File: src/rtl/mv_pkg.sv
// mv_pkg -- shared definitions for the motion-vector selection block.
//
// Contents:
//   SAD_W / COORD_W     field widths of a row result
//   *_MSB / *_LSB       bit positions of the SAD, x and y fields in in_data
//   IN_W                total width of a row result
//   SAD_IDLE            idle pattern emitted by the row stage (never a winner)
//   CNT_W               width of the row counter
//   mv_state_e          selection FSM states
//   row_sad/row_x/row_y helpers that unpack a row result
package mv_pkg;

  localparam int SAD_W   = 12;
  localparam int COORD_W = 4;
  localparam int IN_W    = SAD_W + 2 * COORD_W;

  localparam int SAD_MSB = 19;
  localparam int SAD_LSB = 8;
  localparam int X_MSB   = 7;
  localparam int X_LSB   = 4;
  localparam int Y_MSB   = 3;
  localparam int Y_LSB   = 0;

  localparam logic [SAD_W-1:0] SAD_IDLE = 12'hFFF;

  localparam int CNT_W = 5;

  typedef enum logic [1:0] {
    ST_IDLE    = 2'd0,
    ST_COLLECT = 2'd1,
    ST_HOLD    = 2'd2
  } mv_state_e;

  function automatic logic [SAD_W-1:0] row_sad(input logic [IN_W-1:0] d);
    return d[SAD_MSB:SAD_LSB];
  endfunction

  function automatic logic [COORD_W-1:0] row_x(input logic [IN_W-1:0] d);
    return d[X_MSB:X_LSB];
  endfunction

  function automatic logic [COORD_W-1:0] row_y(input logic [IN_W-1:0] d);
    return d[Y_MSB:Y_LSB];
  endfunction

endpackage

File: src/rtl/mv_select.sv
// mv_select -- picks the minimum-SAD candidate out of NUM_ROWS row results
// that make up one motion-search window, then holds it for the consumer.
//
// Parameters:
//   NUM_ROWS      rows per search window (2..16)
//   EARLY_THRESH  early-termination SAD threshold (only with the macro below)
//
// Ports:
//   clk        rising-edge clock
//   rst_n      asynchronous reset, ACTIVE HIGH (1 = reset asserted)
//   start      one-cycle pulse: begin (or restart) a search window
//   in_valid   in_data holds a valid row result
//   in_data    row result: [19:8] SAD, [7:4] x, [3:0] y
//   out_ready  consumer accepts the result
//   out_valid  best_* holds the final window result
//   best_sad   minimum SAD of the window
//   best_x     x of the minimum
//   best_y     y of the minimum
//   busy       high while collecting rows
//   dbg_state  current FSM state, for observation only
//
// Handshake: the result transfers on the rising edge where out_valid and
// out_ready are both 1. While out_valid is high and out_ready is low, best_*
// do not change. There is no backpressure on the input: every in_valid cycle
// in COLLECT is consumed.
//
// Build option: define MV_SELECT_EARLY_TERM_EN to end a window as soon as an
// accepted row has SAD < EARLY_THRESH.
module mv_select
  import mv_pkg::*;
#(
  parameter int                NUM_ROWS     = 16,
  parameter logic [SAD_W-1:0]  EARLY_THRESH = 12'd64
) (
  input  logic               clk,
  input  logic               rst_n,
  input  logic               start,
  input  logic               in_valid,
  input  logic [IN_W-1:0]    in_data,
  input  logic               out_ready,
  output logic               out_valid,
  output logic [SAD_W-1:0]   best_sad,
  output logic [COORD_W-1:0] best_x,
  output logic [COORD_W-1:0] best_y,
  output logic               busy,
  output mv_state_e          dbg_state
);

  localparam logic [CNT_W-1:0] CNT_MAX = CNT_W'(NUM_ROWS);

  mv_state_e          state_q,    state_d;
  logic [CNT_W-1:0]   cnt_q,      cnt_d;
  logic [SAD_W-1:0]   best_sad_q, best_sad_d;
  logic [COORD_W-1:0] best_x_q,   best_x_d;
  logic [COORD_W-1:0] best_y_q,   best_y_d;
  logic               out_valid_q, out_valid_d;
  logic               busy_q,      busy_d;

  logic [SAD_W-1:0]   in_sad;
  logic [COORD_W-1:0] in_x;
  logic [COORD_W-1:0] in_y;
  logic [CNT_W-1:0]   cnt_inc;
  logic               row_better;
  logic               early_hit;

  assign in_sad = row_sad(in_data);
  assign in_x   = row_x(in_data);
  assign in_y   = row_y(in_data);

  // Counter saturates at NUM_ROWS so it can never wrap back to zero.
  assign cnt_inc = (cnt_q < CNT_MAX) ? cnt_q + CNT_W'(1) : cnt_q;

  // Strict less-than keeps the earliest row on ties. The idle pattern is
  // excluded explicitly so it can never displace the initial best value.
  assign row_better = (in_sad != SAD_IDLE) && (in_sad < best_sad_q);

`ifdef MV_SELECT_EARLY_TERM_EN
  assign early_hit = (in_sad < EARLY_THRESH);
`else
  logic thresh_unused;
  assign thresh_unused = ^EARLY_THRESH;
  assign early_hit     = 1'b0;
`endif

  always_comb begin
    state_d    = state_q;
    cnt_d      = cnt_q;
    best_sad_d = best_sad_q;
    best_x_d   = best_x_q;
    best_y_d   = best_y_q;

    unique case (state_q)
      ST_IDLE: begin
        // in_valid is deliberately ignored here.
        if (start) begin
          state_d    = ST_COLLECT;
          cnt_d      = '0;
          best_sad_d = SAD_IDLE;
          best_x_d   = '0;
          best_y_d   = '0;
        end
      end

      ST_COLLECT: begin
        if (start) begin
          // Abort: restart the window; a row arriving this cycle is dropped.
          cnt_d      = '0;
          best_sad_d = SAD_IDLE;
          best_x_d   = '0;
          best_y_d   = '0;
        end else if (in_valid) begin
          cnt_d = cnt_inc;
          // Compare the row first, then decide whether the window is over.
          if (row_better) begin
            best_sad_d = in_sad;
            best_x_d   = in_x;
            best_y_d   = in_y;
          end
          if ((cnt_inc == CNT_MAX) || early_hit) begin
            state_d = ST_HOLD;
          end
        end
      end

      ST_HOLD: begin
        // start alone is ignored; with out_ready it chains straight into
        // the next window on the same edge as the handshake.
        if (out_ready) begin
          if (start) begin
            state_d    = ST_COLLECT;
            cnt_d      = '0;
            best_sad_d = SAD_IDLE;
            best_x_d   = '0;
            best_y_d   = '0;
          end else begin
            state_d = ST_IDLE;
          end
        end
      end

      default: begin
        state_d = ST_IDLE;
      end
    endcase

    // Status outputs are registered from the next state so they line up
    // with state_q without any output decode.
    out_valid_d = (state_d == ST_HOLD);
    busy_d      = (state_d == ST_COLLECT);
  end

  always_ff @(posedge clk or posedge rst_n) begin
    if (rst_n) begin
      state_q     <= ST_IDLE;
      cnt_q       <= '0;
      best_sad_q  <= SAD_IDLE;
      best_x_q    <= '0;
      best_y_q    <= '0;
      out_valid_q <= 1'b0;
      busy_q      <= 1'b0;
    end else begin
      state_q     <= state_d;
      cnt_q       <= cnt_d;
      best_sad_q  <= best_sad_d;
      best_x_q    <= best_x_d;
      best_y_q    <= best_y_d;
      out_valid_q <= out_valid_d;
      busy_q      <= busy_d;
    end
  end

  assign out_valid = out_valid_q;
  assign busy      = busy_q;
  assign best_sad  = best_sad_q;
  assign best_x    = best_x_q;
  assign best_y    = best_y_q;
  assign dbg_state = state_q;

endmodule

File: config.mk
export PLATFORM = asap7
export DESIGN_NAME = mv_select
export DESIGN_NICKNAME = d
export VERILOG_FILES = /design/src/rtl/mv_pkg.sv /design/src/rtl/mv_select.sv
export SDC_FILE = /design/constraint.sdc
export NUM_CORES = 1
export LEC_CHECK = 0
export ABC_AREA = 1
export BUFFER_PORTS_ARGS = -buffer_cell BUFx2_ASAP7_75t_R
export CAP_MARGIN = 20
export CORE_UTILIZATION = 31
export CORNER = BC
export DETAILED_ROUTE_END_ITERATION = 8
export PLACE_DENSITY = 0.51
export SYNTH_ARGS = -nofsm -noshare
export SYNTH_HDL_FRONTEND = slang
export SYNTH_SLANG_ARGS = --single-unit
File: constraint.sdc
# times in ps, capacitances in fF
create_clock -name clk -period 240 [get_ports clk]
set_input_delay 0 -clock clk [delete_from_list [all_inputs] [get_ports clk]]
set_output_delay 0 -clock clk [all_outputs]
set_load 2 [all_outputs]
==> metrics.md, run 1 <==
| Metric | Value |
|---|---|
| FFs w/ async S/R, synth | 1.000 |
| Net count reported at finish | 377 |
| Unique masters post-synth | 28 |
| Setup tns final | 0 ps |
| Deepest clock path buffer count | 2 |
| Synth top area cells | DFFASRHQNx1 30%, OAI21x1 9.8%, NAND2x2 9.3% |
| Rows | 38 |
| Largest net degree at the start of global routing | 21 |
| PortBufs | 48 |
| Crit-path max cell delay | 56 ps |
| Crit path buffers/inverters | 3 |
| Syn Area/Cell | 0.1321 µm² |
| Die Height | 12.55 µm |
| Synth warn | 1 |
| CTS H-Tree Depth | 1 |
| Worst VDD drop | 6940 µV |
| CP arrival | 247 ps |
| First-pass GRT wire length | 1.161 mm |
| Final instance area | 42.41 µm² |
| GP Congestion | 0.5313 |
| Leakage | 23.21 nW |
| Synthesis-to-finish area growth | 23.00% |
| Ys flop type | DFFASRHQNx1 |
| Overflow after GRT | 0 |
| Diodes inserted | 0 |
| Die X | 12.55 µm |
| CP max stage cell | DFFASRHQNx1 |
| IO Pins | 49 |
| Worst-path clk slew | 39 ps |
| Mapped Area | 34.48 µm² |
| Crit Reg-Reg Startpoint | out_valid |
| Drt wl/cell | 1.658 µm |
| Critical Setup Path Class | reg2reg |
| Largest family of logic cells by synthesized area | simple AND/OR/NAND/NOR gates |
| Simple-gate share of the synthesized area | 0.3742 |
| Number of CTS-inserted buffers | 3 |
| Most frequent cells in the layout | 70 x BUFx2, 38 x INVx1, 29 x OAI21x1 |
| Final period utilization | 0.9222 |
| Compound-cell area share of the yosys netlist | 0.1628 |
| Setup bufs post-CTS | 0 |
| Critical path, cell by cell | INVx1, NOR2x1, INVx1, AOI21x1, OAI21x1, AOI21x1, AOI21x1, BUFx3, OAI21x1, NAND2x2 |
| Vias | 2494 |
| Outcome | finished clean |
| Fin Clk Skew | 5.337 ps |
| Tot Pwr | 1.317 mW |
| CP max FO | 10 |
| Max-cap viol count | 0 |
| Synthesized flop and latch total | 27 |
| Core Footprint | 107.5 µm² |
| CP most frequent cell | AOI21x1 |
| Area leader, netlist | DFFASRHQNx1 |
| Post-DP HPWL | 553.1 µm |
| DIE AREA | 157.4 µm² |
| Worst setup EP type | flip-flop |
| Clk Latency, worst-skew pair | 41 ps |
| Post-Synthesis Cells | 261 |
| Most common cell after layout, fill and taps aside | BUFx2 |
| Fin crit period | 221.3 ps |
| Hold WC Path Type | in2async |
| Xor/xnor share of the synthesized area | 0.05581 |
| Detailed Route WL | 708 µm |
| Sequential-to-total area share from yosys stat | 0.2968 |
| Vias per cell | 5.841 |
| Gr usage total | 0.05584 |
| CP startpoint kind | flip-flop |
| Initial core utilization | 0.3208 |
| Share of final-layout standard cells stronger than drive strength 1 | 0.3704 |
| RSZ-0062 raised after global routing | no |
| Root buffer cell | BUFx2 |
| Cell Area, Placed | 40.58 µm² |
| Min setup slack post-route | 18.67 ps |
| Initial DRC count | 37 |
| Hold Vio Cnt, Final | 0 |
| Drt first pass iters | 6 |
| CTS tree | done |
| Slew HR | 0.6525 |
| Adder-cell share of the synthesized area | 0 |
| Antenna viol nets, final | 0 |
| DRC violations left | 0 |
| Required time of the critical path | 265 ps |
| Pre-CTS WS | 28.32 ps |
| Worst Setup SP | out_valid |
| Worst Max-Slew Pin Slew | 111.2 ps |
| Clk sinks | 27 |
| Vias in the first global route | 2440 |
| Post-CTS Resized | 0 |
| Post-synth top area share | 0.2968 |
| Power Density | 31040 nW/µm² |
| Slew Viols, Final | 0 |
| Fillers | 610 |
| Achievable Freq | 4518 MHz |
| CP top delay family | buffers and inverters |
| Final setup viols | 0 |
state kept, by name (all words and copies together), names as in the netlist:
register   cells
best_sad      12
cnt_q          5
best_x         4
best_y         4
dbg_state      1
out_valid      1
where the power goes:
| group | switching (mW) | internal (mW) |
|---|---|---|
| sequential | 0.0684 | 0.256 |
| clock | 0.0555 | 0.0458 |
| combinational | 0.536 | 0.355 |
| total | 0.660 | 0.656 |
final timing paths:
kind / endpoint / slack [ps] / depth (start not counted)
max: best_sad[11] / 19 / 10
min: best_x[0] / 0.5 / 4
max reg2reg: best_sad[11] / 19 / 10
min reg2reg: best_x[0] / 48 / 3
max in group asynchronous: best_sad[0] / 169 / 5
min in group clk: best_x[0] / 2 / 5
routing by layer:
metal  routed length [µm]  GRT usage  vias to the layer above
M7                      0          0                        -
M6                      0          0                        0
M5                     30    0.01995                        0
M4                     33    0.01066                       36
M3                    353     0.1126                       89
M2                    290     0.1281                     1383
M1                      -          -                      986
logic make-up after synthesis:
| group | after synthesis |
|---|---|
| xor+xnor | 12 |
| buf+inv | 61 |
| compound gates | 48 |
| simple gates | 112 |
| other cells | 1 |
| flops | 27 |
worst register-to-register path, stage by stage, from the launching register on:
cell	delay, ps
DFFASRHQNx1	56
INVx1	15
NOR2x1	23
INVx1	19
AOI21x1	11
OAI21x1	8
AOI21x1	9
AOI21x1	11
BUFx3	27
OAI21x1	16
NAND2x2	11
repair_timing:
item	CTS	global route
endpoints found under the setup margin	0	0
endpoints found under the hold margin	22	2
hold buffers	17	2
through the flow:
stage	hold WS, ps	std cells	util
floorplan	8.521	287	-
global route	0.05229	427	0.3946
global placement	24.06	404	0.3775
detailed placement	24.24	404	0.3775
CTS	0.1435	425	0.3932
finish	0.4888	427	0.3946
final cells by class:
type                       instances  area [µm²]  share of cell area
tap                               76       2.216             0.05225
tie                               27       1.181             0.02784
timing repair buffer              79       5.992              0.1413
inverter                          42       1.895             0.04469
clock buffer                       4      0.4520             0.01066
multi-input combinational        172       20.44              0.4820
sequential                        27       10.24              0.2413
Yosys cell counts (2+ instances only):
master        n
DFFASRHQNx1  27
AND2x2        5
AO22x1        4
BUFx4f        2
INVx2         4
XNOR2x2       3
NAND2x1      22
BUFx3         2
OAI21x1      29
AOI22x1       2
NOR2x1       18
NAND3x1      20
BUFx6f        5
OR4x1        12
NAND2x2      22
AO21x1        4
AND3x1       10
BUFx2        10
INVx1        38
NOR2x2        2
AOI21x1       5
XOR2x2        9
Note: power is estimated with default switching activity, not from simulation.
==> run 2, diff against run 1 <==
- CORE_ASPECT_RATIO: not set -> 0.9
==> run 2 against run 1 <==
Compared with the run above:
- global-route usage is 0.13 points lower
- register-to-register slack better by 6 ps
- fmax is 2.6% higher
- design area is 0.38% lower
- highest routed layer unchanged
- critical endpoint is now best_y[2]
- largest power group unchanged
- die area hardly changed
- setup slack better by 5.5 ps
- routed wire length is 2.0% lower
==> metrics.md, run 2 (same netlist as run 1, synthesis figures left out) <==
| Metric | Value |
|---|---|
| Outcome | finished clean |
| Leakage | 23.14 nW (-0.28%) |
| Post-DP HPWL | 537 µm (-2.9%) |
| Critical Setup Path Class | reg2reg |
| Final core utilization | 0.3927 (-0.001918) |
| Deepest clock path buffer count | 2 (unchanged) |
| Int Power | 0.6460 mW (-1.6%) |
| Power Density | 30880 nW/µm² (-0.52%) |
| Most common cell after layout, fill and taps aside | BUFx2 |
| Number of CTS-inserted buffers | 3 (unchanged) |
| Share of final-layout standard cells stronger than drive strength 1 | 0.3704 (unchanged) |
| Fin Clk Skew | 3.150 ps (-2.188 ps) |
| Gate power share | 0.682 (+0.005) |
| M3 Wirelength | 326 µm (-7.6%) |
| Antenna viol nets, final | 0 (unchanged) |
| Net Sw Frac | 0.5049 (+0.003504) |
| CP arrival | 245 ps (-2 ps) |
| Worst setup EP type | flip-flop |
| Final period utilization | 0.8991 (-0.02308) |
| Slew Viols, Final | 0 (unchanged) |
| Max reg flops | 12 (unchanged) |
| Net count reported at finish | 377 (unchanged) |
| Clk sinks | 27 (unchanged) |
| Sw power | 0.6587 mW (-0.21%) |
| IO Pins | 49 (unchanged) |
| CTS tree | done |
| Fillers | 587 (-3.8%) |
| Wl on M2 | 300 µm (+3.4%) |
| Worst VDD drop | 7921 µV (+14%) |
| Vias per cell | 5.827 (-0.23%) |
| Achievable Freq | 4634 MHz (+2.6%) |
| Largest net degree at the start of global routing | 21 (unchanged) |
| Gr usage total | 0.05451 (-0.001335) |
| Core Footprint | 107.6 µm² (+0.11%) |
| Worst-path clk slew | 23 ps (-15 ps) |
| DRC violations left | 0 (unchanged) |
| DR top layer | M5 |
| RSZ-0062 raised after global routing | no |
| Initial DRC count | 19 (-49%) |
| Tot Pwr | 1.305 mW (-0.90%) |
| DIE AREA | 157.5 µm² (about the same) |
| Detailed Route WL | 694 µm (-2.0%) |
| First-pass GRT wire length | 1.142 mm (-1.6%) |
| Final non-filler cell total | 423 (-0.94%) |
| Final setup viols | 0 (unchanged) |
| Synthesis-to-finish area growth | 22.54% |
| Vias in the first global route | 2371 (-2.8%) |
| M4 WL post-DR | 36 µm (+9.1%) |
| Vias | 2465 (-1.2%) |
| Setup tns final | 0 ps (unchanged) |
| Hold Vio Cnt, Final | 0 (unchanged) |
| Root buffer cell | BUFx4 |
| Drt first pass iters | 2 (-4) |
| Hold WC Path Type | in2reg |
| Overflow after GRT | 0 (unchanged) |
| Initial core utilization | 0.3205 (-0.0003459) |
| Placed cells | 398 (-1.5%) |
| Die X | 13.12 µm (+4.6%) |
| GP Congestion | 0.5301 (-0.23%) |
| Slew HR | 0.5073 (-0.1451) |
| Most frequent cells in the layout | 70 x BUFx2, 38 x INVx1, 29 x OAI21x1 |
| Clk Latency, worst-skew pair | 42 ps (+2 ps) |
| Worst Max-Slew Pin Slew | 157.7 ps (+46.45 ps) |
| Clock share of power | 0.070 (-0.007) |
| PortBufs | 48 (unchanged) |
| Sequential Area | 10.24 µm² (unchanged) |
| Fin crit period | 215.8 ps (-5.540 ps) |
| CTS H-Tree Depth | 1 (unchanged) |
| CP startpoint kind | flip-flop |
| Drt wl/cell | 1.641 µm (-1.1%) |
| CP max FO | 10 (unchanged) |
| Setup bufs post-CTS | 0 (unchanged) |
| Diodes inserted | 0 (unchanged) |
| Die Height | 12.01 µm (-4.3%) |
| Rows | 36 (-5.3%) |
| Max-cap viol count | 0 (unchanged) |
| Required time of the critical path | 269 ps (+4 ps) |
| Multi-input gate area | 20.44 µm² (unchanged) |
| Sequential Power Share | 0.249 (+0.003) |
-- run 2: metrics by stage --
stage | hold WS (ps) | cell area, µm² | worst slack, ps
2_1_floorplan | 8.521 | 35.62 | 45.60
3_5_place_dp | 24.55 | 40.34 | 28.50
5_1_grt | 0.6292 | 42.25 | 15.41
4_1_cts | 0.3736 | 42.25 | 25.85
6_report | 0.3252 | 42.25 | 24.21
3_3_place_gp | 24.80 | 40.34 | 28.21
-- run 2: worst paths after layout --
| kind | slack (ps) | from | cells past startpoint | end |
|---|---|---|---|---|
| max | 24 | best_sad[11] | 9 | best_y[2] |
| min | 0.3 | in_data[16] | 4 | best_sad[8] |
| max reg2reg | 24 | best_sad[11] | 9 | best_y[2] |
| min reg2reg | 46 | cnt_q[4] | 1 | cnt_q[4] |
| max in group asynchronous | 169 | rst_n | 4 | cnt_q[2] |
| min in group asynchronous | 7 | rst_n | 3 | dbg_state[0] |
-- run 2: routing by layer --
layer | track usage | vias to the layer above
M1 | - | 986
M2 | 0.1307 | 1358
M3 | 0.1043 | 87
M4 | 0.01380 | 34
M5 | 0.01742 | 0
M6 | 0 | 0
M7 | 0 | -
-- run 2: repair_timing --
action	in CTS	in global routing
endpoints found under the hold margin	18	0
resized for setup	0	0
hold buffers	21	0
-- run 2: layout make-up --
cell class                      count  share of cell area
Sequential cell                    27              0.2422
Tie cell                           27             0.02795
Timing Repair Buffer               79              0.1425
Multi-Input combinational cell    172              0.4838
Inverter                           42             0.04486
Tap cell                           72             0.04969
Clock buffer                        4            0.008972
-- run 2: power by group through the flow --
stage               logic, mW  registers (mW)  clock network [mW]
finish                  0.890           0.324              0.0907
global route            0.937           0.329              0.0964
CTS                     0.900           0.325              0.0919
detailed placement      0.891           0.331                   0
global placement        0.887           0.330                   0
floorplan               0.789           0.314                   0
-- run 2: worst max-delay path, stage by stage (launching register included) --
cell and delay [ps]:
DFFASRHQNx1 56, XOR2x2 30, NAND2x2 14, NOR2x2 13, NAND2x1 12, NOR2x1 10
OAI21x1 13, BUFx3 27, NAND3x1 15, NAND2x2 9
==> run 3, diff against run 2 <==
- BUFFER_PORTS_ARGS: -buffer_cell BUFx2_ASAP7_75t_R -> -buffer_cell BUFx4_ASAP7_75t_R
- PLACE_DENSITY: 0.51 -> 0.61
==> run 3 against run 2 <==
Compared with the run above:
- flip-flop and latch count unchanged
- via count up 1.4%
- sequential power about the same
- critical path type unchanged
- first-iteration DRC count up 79%
- routed wire length up 0.14%
- setup slack better by 0.050 ps
- highest routed layer unchanged
- non-clock buffer count down 7
- combinational power up 6.0%
- sequential share of layout area down 0.60 points
- clock-buffer cell count unchanged
- utilization up 0.99 points
- cell count down 1.7%
==> metrics.md, run 3 (same netlist as run 1, synthesis figures left out) <==
| Metric | Value |
|---|---|
| Outcome | finished clean |
| Number of CTS-inserted buffers | 3 (unchanged) |
| Placed cells | 399 (+0.25%) |
| GP Congestion | 0.5266 (-0.66%) |
| Required time of the critical path | 270 ps (about the same) |
| Initial core utilization | 0.3205 (unchanged) |
| Max reg flops | 12 (unchanged) |
| Max-cap viol count | 0 (unchanged) |
| Die X | 13.12 µm (unchanged) |
| Critical path, cell by cell | INVx1, BUFx3, AO21x1, AO21x1, BUFx3, OAI21x1, NAND2x2 |
| Min-Delay Startpoint | in_data[1] |
| Clock share of power | 0.083 (+0.013) |
| Net count reported at finish | 370 (-1.9%) |
| Crit Reg-Reg Startpoint | out_valid |
| Crit-path max cell delay | 53 ps (-2 ps) |
| Worst Max-Slew Pin Slew | 81.36 ps (-76.30 ps) |
| IO Pins | 49 (unchanged) |
| Detailed Route WL | 695 µm (+0.14%) |
| Worst-path clk slew | 24 ps (about the same) |
| CP max stage cell | DFFASRHQNx1 |
| R2r endpoint | best_sad[9] |
| Int Power | 0.7185 mW (+11%) |
| Most frequent cells in the layout | 51 x BUFx4, 38 x INVx1, 29 x OAI21x1 |
| PortBufs | 48 (unchanged) |
| M4 WL post-DR | 47 µm (+31%) |
| Cell Area, Placed | 41.83 µm² (+3.7%) |
| Root buffer cell | BUFx4 |
| Clk sinks | 27 (unchanged) |
| Vias per cell | 6.010 (+3.1%) |
| CP startpoint kind | flip-flop |
| Tot Pwr | 1.382 mW (+6.0%) |
| RSZ-0062 raised after global routing | no |
| Synthesis-to-finish area growth | 25.62% |
| Net Sw Frac | 0.4802 (-0.02463) |
| Vias in the first global route | 2460 (+3.8%) |
| Antenna viol nets, final | 0 (unchanged) |
| Slew HR | 0.7457 (+0.2384) |
| Achievable Freq | 4635 MHz (about the same) |
| Gate power share | 0.682 (about the same) |
| CP arrival | 245 ps (about the same) |
| Critical Setup Path Class | reg2reg |
| Worst VDD drop | 8952 µV (+13%) |
| Worst setup EP type | flip-flop |
| Worst Hold Endpoint | best_y[1] |
| Slew Viols, Final | 0 (unchanged) |
| Leakage | 24.75 nW (+7.0%) |
| First-pass GRT wire length | 1.153 mm (+0.96%) |
| Initial DRC count | 34 (+15) |
| Post-DP HPWL | 541 µm (+0.74%) |
| Power Density | 31910 nW/µm² (+3.4%) |
| Die Height | 12.01 µm (unchanged) |
| Reg2Reg Setup Slack | 24 ps (about the same) |
| CP max FO | 20 (+10) |
| Final setup viols | 0 (unchanged) |
| M3 Wirelength | 352 µm (+8.0%) |
| Rows | 36 (unchanged) |
| CTS H-Tree Depth | 1 (unchanged) |
| Final non-filler cell total | 416 (-1.7%) |
| Wl on M2 | 267 µm (-11%) |
| Worst Hold Path Cells | 5 (+1) |
| Drt first pass iters | 3 (+1) |
| DRC violations left | 0 (unchanged) |
| Core Footprint | 107.6 µm² (unchanged) |
| DIE AREA | 157.5 µm² (unchanged) |
| Fin crit period | 215.7 ps (-0.05010 ps) |
| Hold Vio Cnt, Final | 0 (unchanged) |
| Hold WC Path Type | in2reg |
| Overflow after GRT | 0 (unchanged) |
| Sw power | 0.6639 mW (+0.79%) |
| Fillers | 564 (-3.9%) |
| Largest net degree at the start of global routing | 28 (+33%) |
| CP top delay family | buffers and inverters |
| Gr usage total | 0.05491 (+0.0003990) |
| Final period utilization | 0.8989 (about the same) |
| Final instance area | 43.32 µm² (+2.5%) |
| Most common cell after layout, fill and taps aside | BUFx4 |
| Reg2Reg Depth | 7 (-2) |
| Fin Clk Skew | 2.959 ps (-0.1909 ps) |
| Share of final-layout standard cells stronger than drive strength 1 | 0.3576 (-0.01281) |
| Crit path buffers/inverters | 3 (+2) |
| Sequential Power Share | 0.235 (-0.014) |
| Drt wl/cell | 1.671 µm (+1.8%) |
| Clk Latency, worst-skew pair | 43 ps (about the same) |
| CTS tree | done |
| Diodes inserted | 0 (unchanged) |
| Post-CTS Resized | 0 (unchanged) |
| Setup tns final | 0 ps (unchanged) |
| Deepest clock path buffer count | 2 (unchanged) |
| Vias | 2500 (+1.4%) |
[run 3: changes by cell type in the layout (fill, tap and decap cells not counted), sizes merged]
cell	change
BUF	-7
[run 3: per-stage QoR]
stage               hold slack (ps)  setup slack (ps)  utilization
floorplan                     8.521             45.60            -
detailed placement            27.37             28.81       0.3888
global route                  2.440             17.67       0.4026
global placement              27.28             28.46       0.3888
CTS                           2.169             25.69       0.4026
finish                        2.152             24.26       0.4026
[run 3: layer usage]
layer | GRT usage | share of wire
M2 | 0.1247 | 0.38
M3 | 0.1138 | 0.51
M4 | 0.01158 | 0.068
M5 | 0.01614 | 0.040
M6 | 0 | 0
M7 | 0 | 0
[run 3: worst max path at each step]
| stage | from | to | slack, ps | cells past startpoint |
|---|---|---|---|---|
| after global routing | dbg_state[0] | best_sad[0] | 18 | 9 |
| after global placement | out_valid | best_x[0] | 28 | 7 |
| after detailed placement | out_valid | best_y[2] | 29 | 10 |
| final | out_valid | best_sad[9] | 24 | 7 |
| after CTS | out_valid | best_x[0] | 26 | 7 |
| after floorplan | best_sad[11] | best_sad[11] | 46 | 9 |
[run 3: layout make-up]
type / instances / area [µm²] / share of cell area
multi-input combinational: 172 / 20.44 / 0.4719
sequential: 27 / 10.24 / 0.2363
timing repair buffer: 72 / 6.926 / 0.1599
tap: 72 / 2.100 / 0.04847
inverter: 42 / 1.895 / 0.04376
tie: 27 / 1.181 / 0.02726
clock buffer: 4 / 0.5395 / 0.01245
[run 3: timing repair]
action,CTS,global route
setup buffers,0,0
hold endpoints to repair,38,0
endpoints found under the setup margin,0,0
hold buffers,13,0
[run 3: power by group through the flow]
| stage | Combinational (mW) | Sequential, mW | Clock (mW) |
|---|---|---|---|
| after floorplan | 0.789 | 0.314 | 0 |
| after global placement | 0.940 | 0.329 | 0 |
| after detailed placement | 0.946 | 0.331 | 0 |
| after CTS | 0.952 | 0.325 | 0.117 |
| after global routing | 0.989 | 0.330 | 0.121 |
| final | 0.943 | 0.324 | 0.115 |
[run 3: worst register-to-register path: cells and delay by family, from the launching register on]
family | cells | stage delay [ps]
buffers and inverters | 3 | 81
AO/OA/AOI/OAI | 3 | 59
AND/OR/NAND/NOR | 1 | 12
flip-flops | 1 | 53
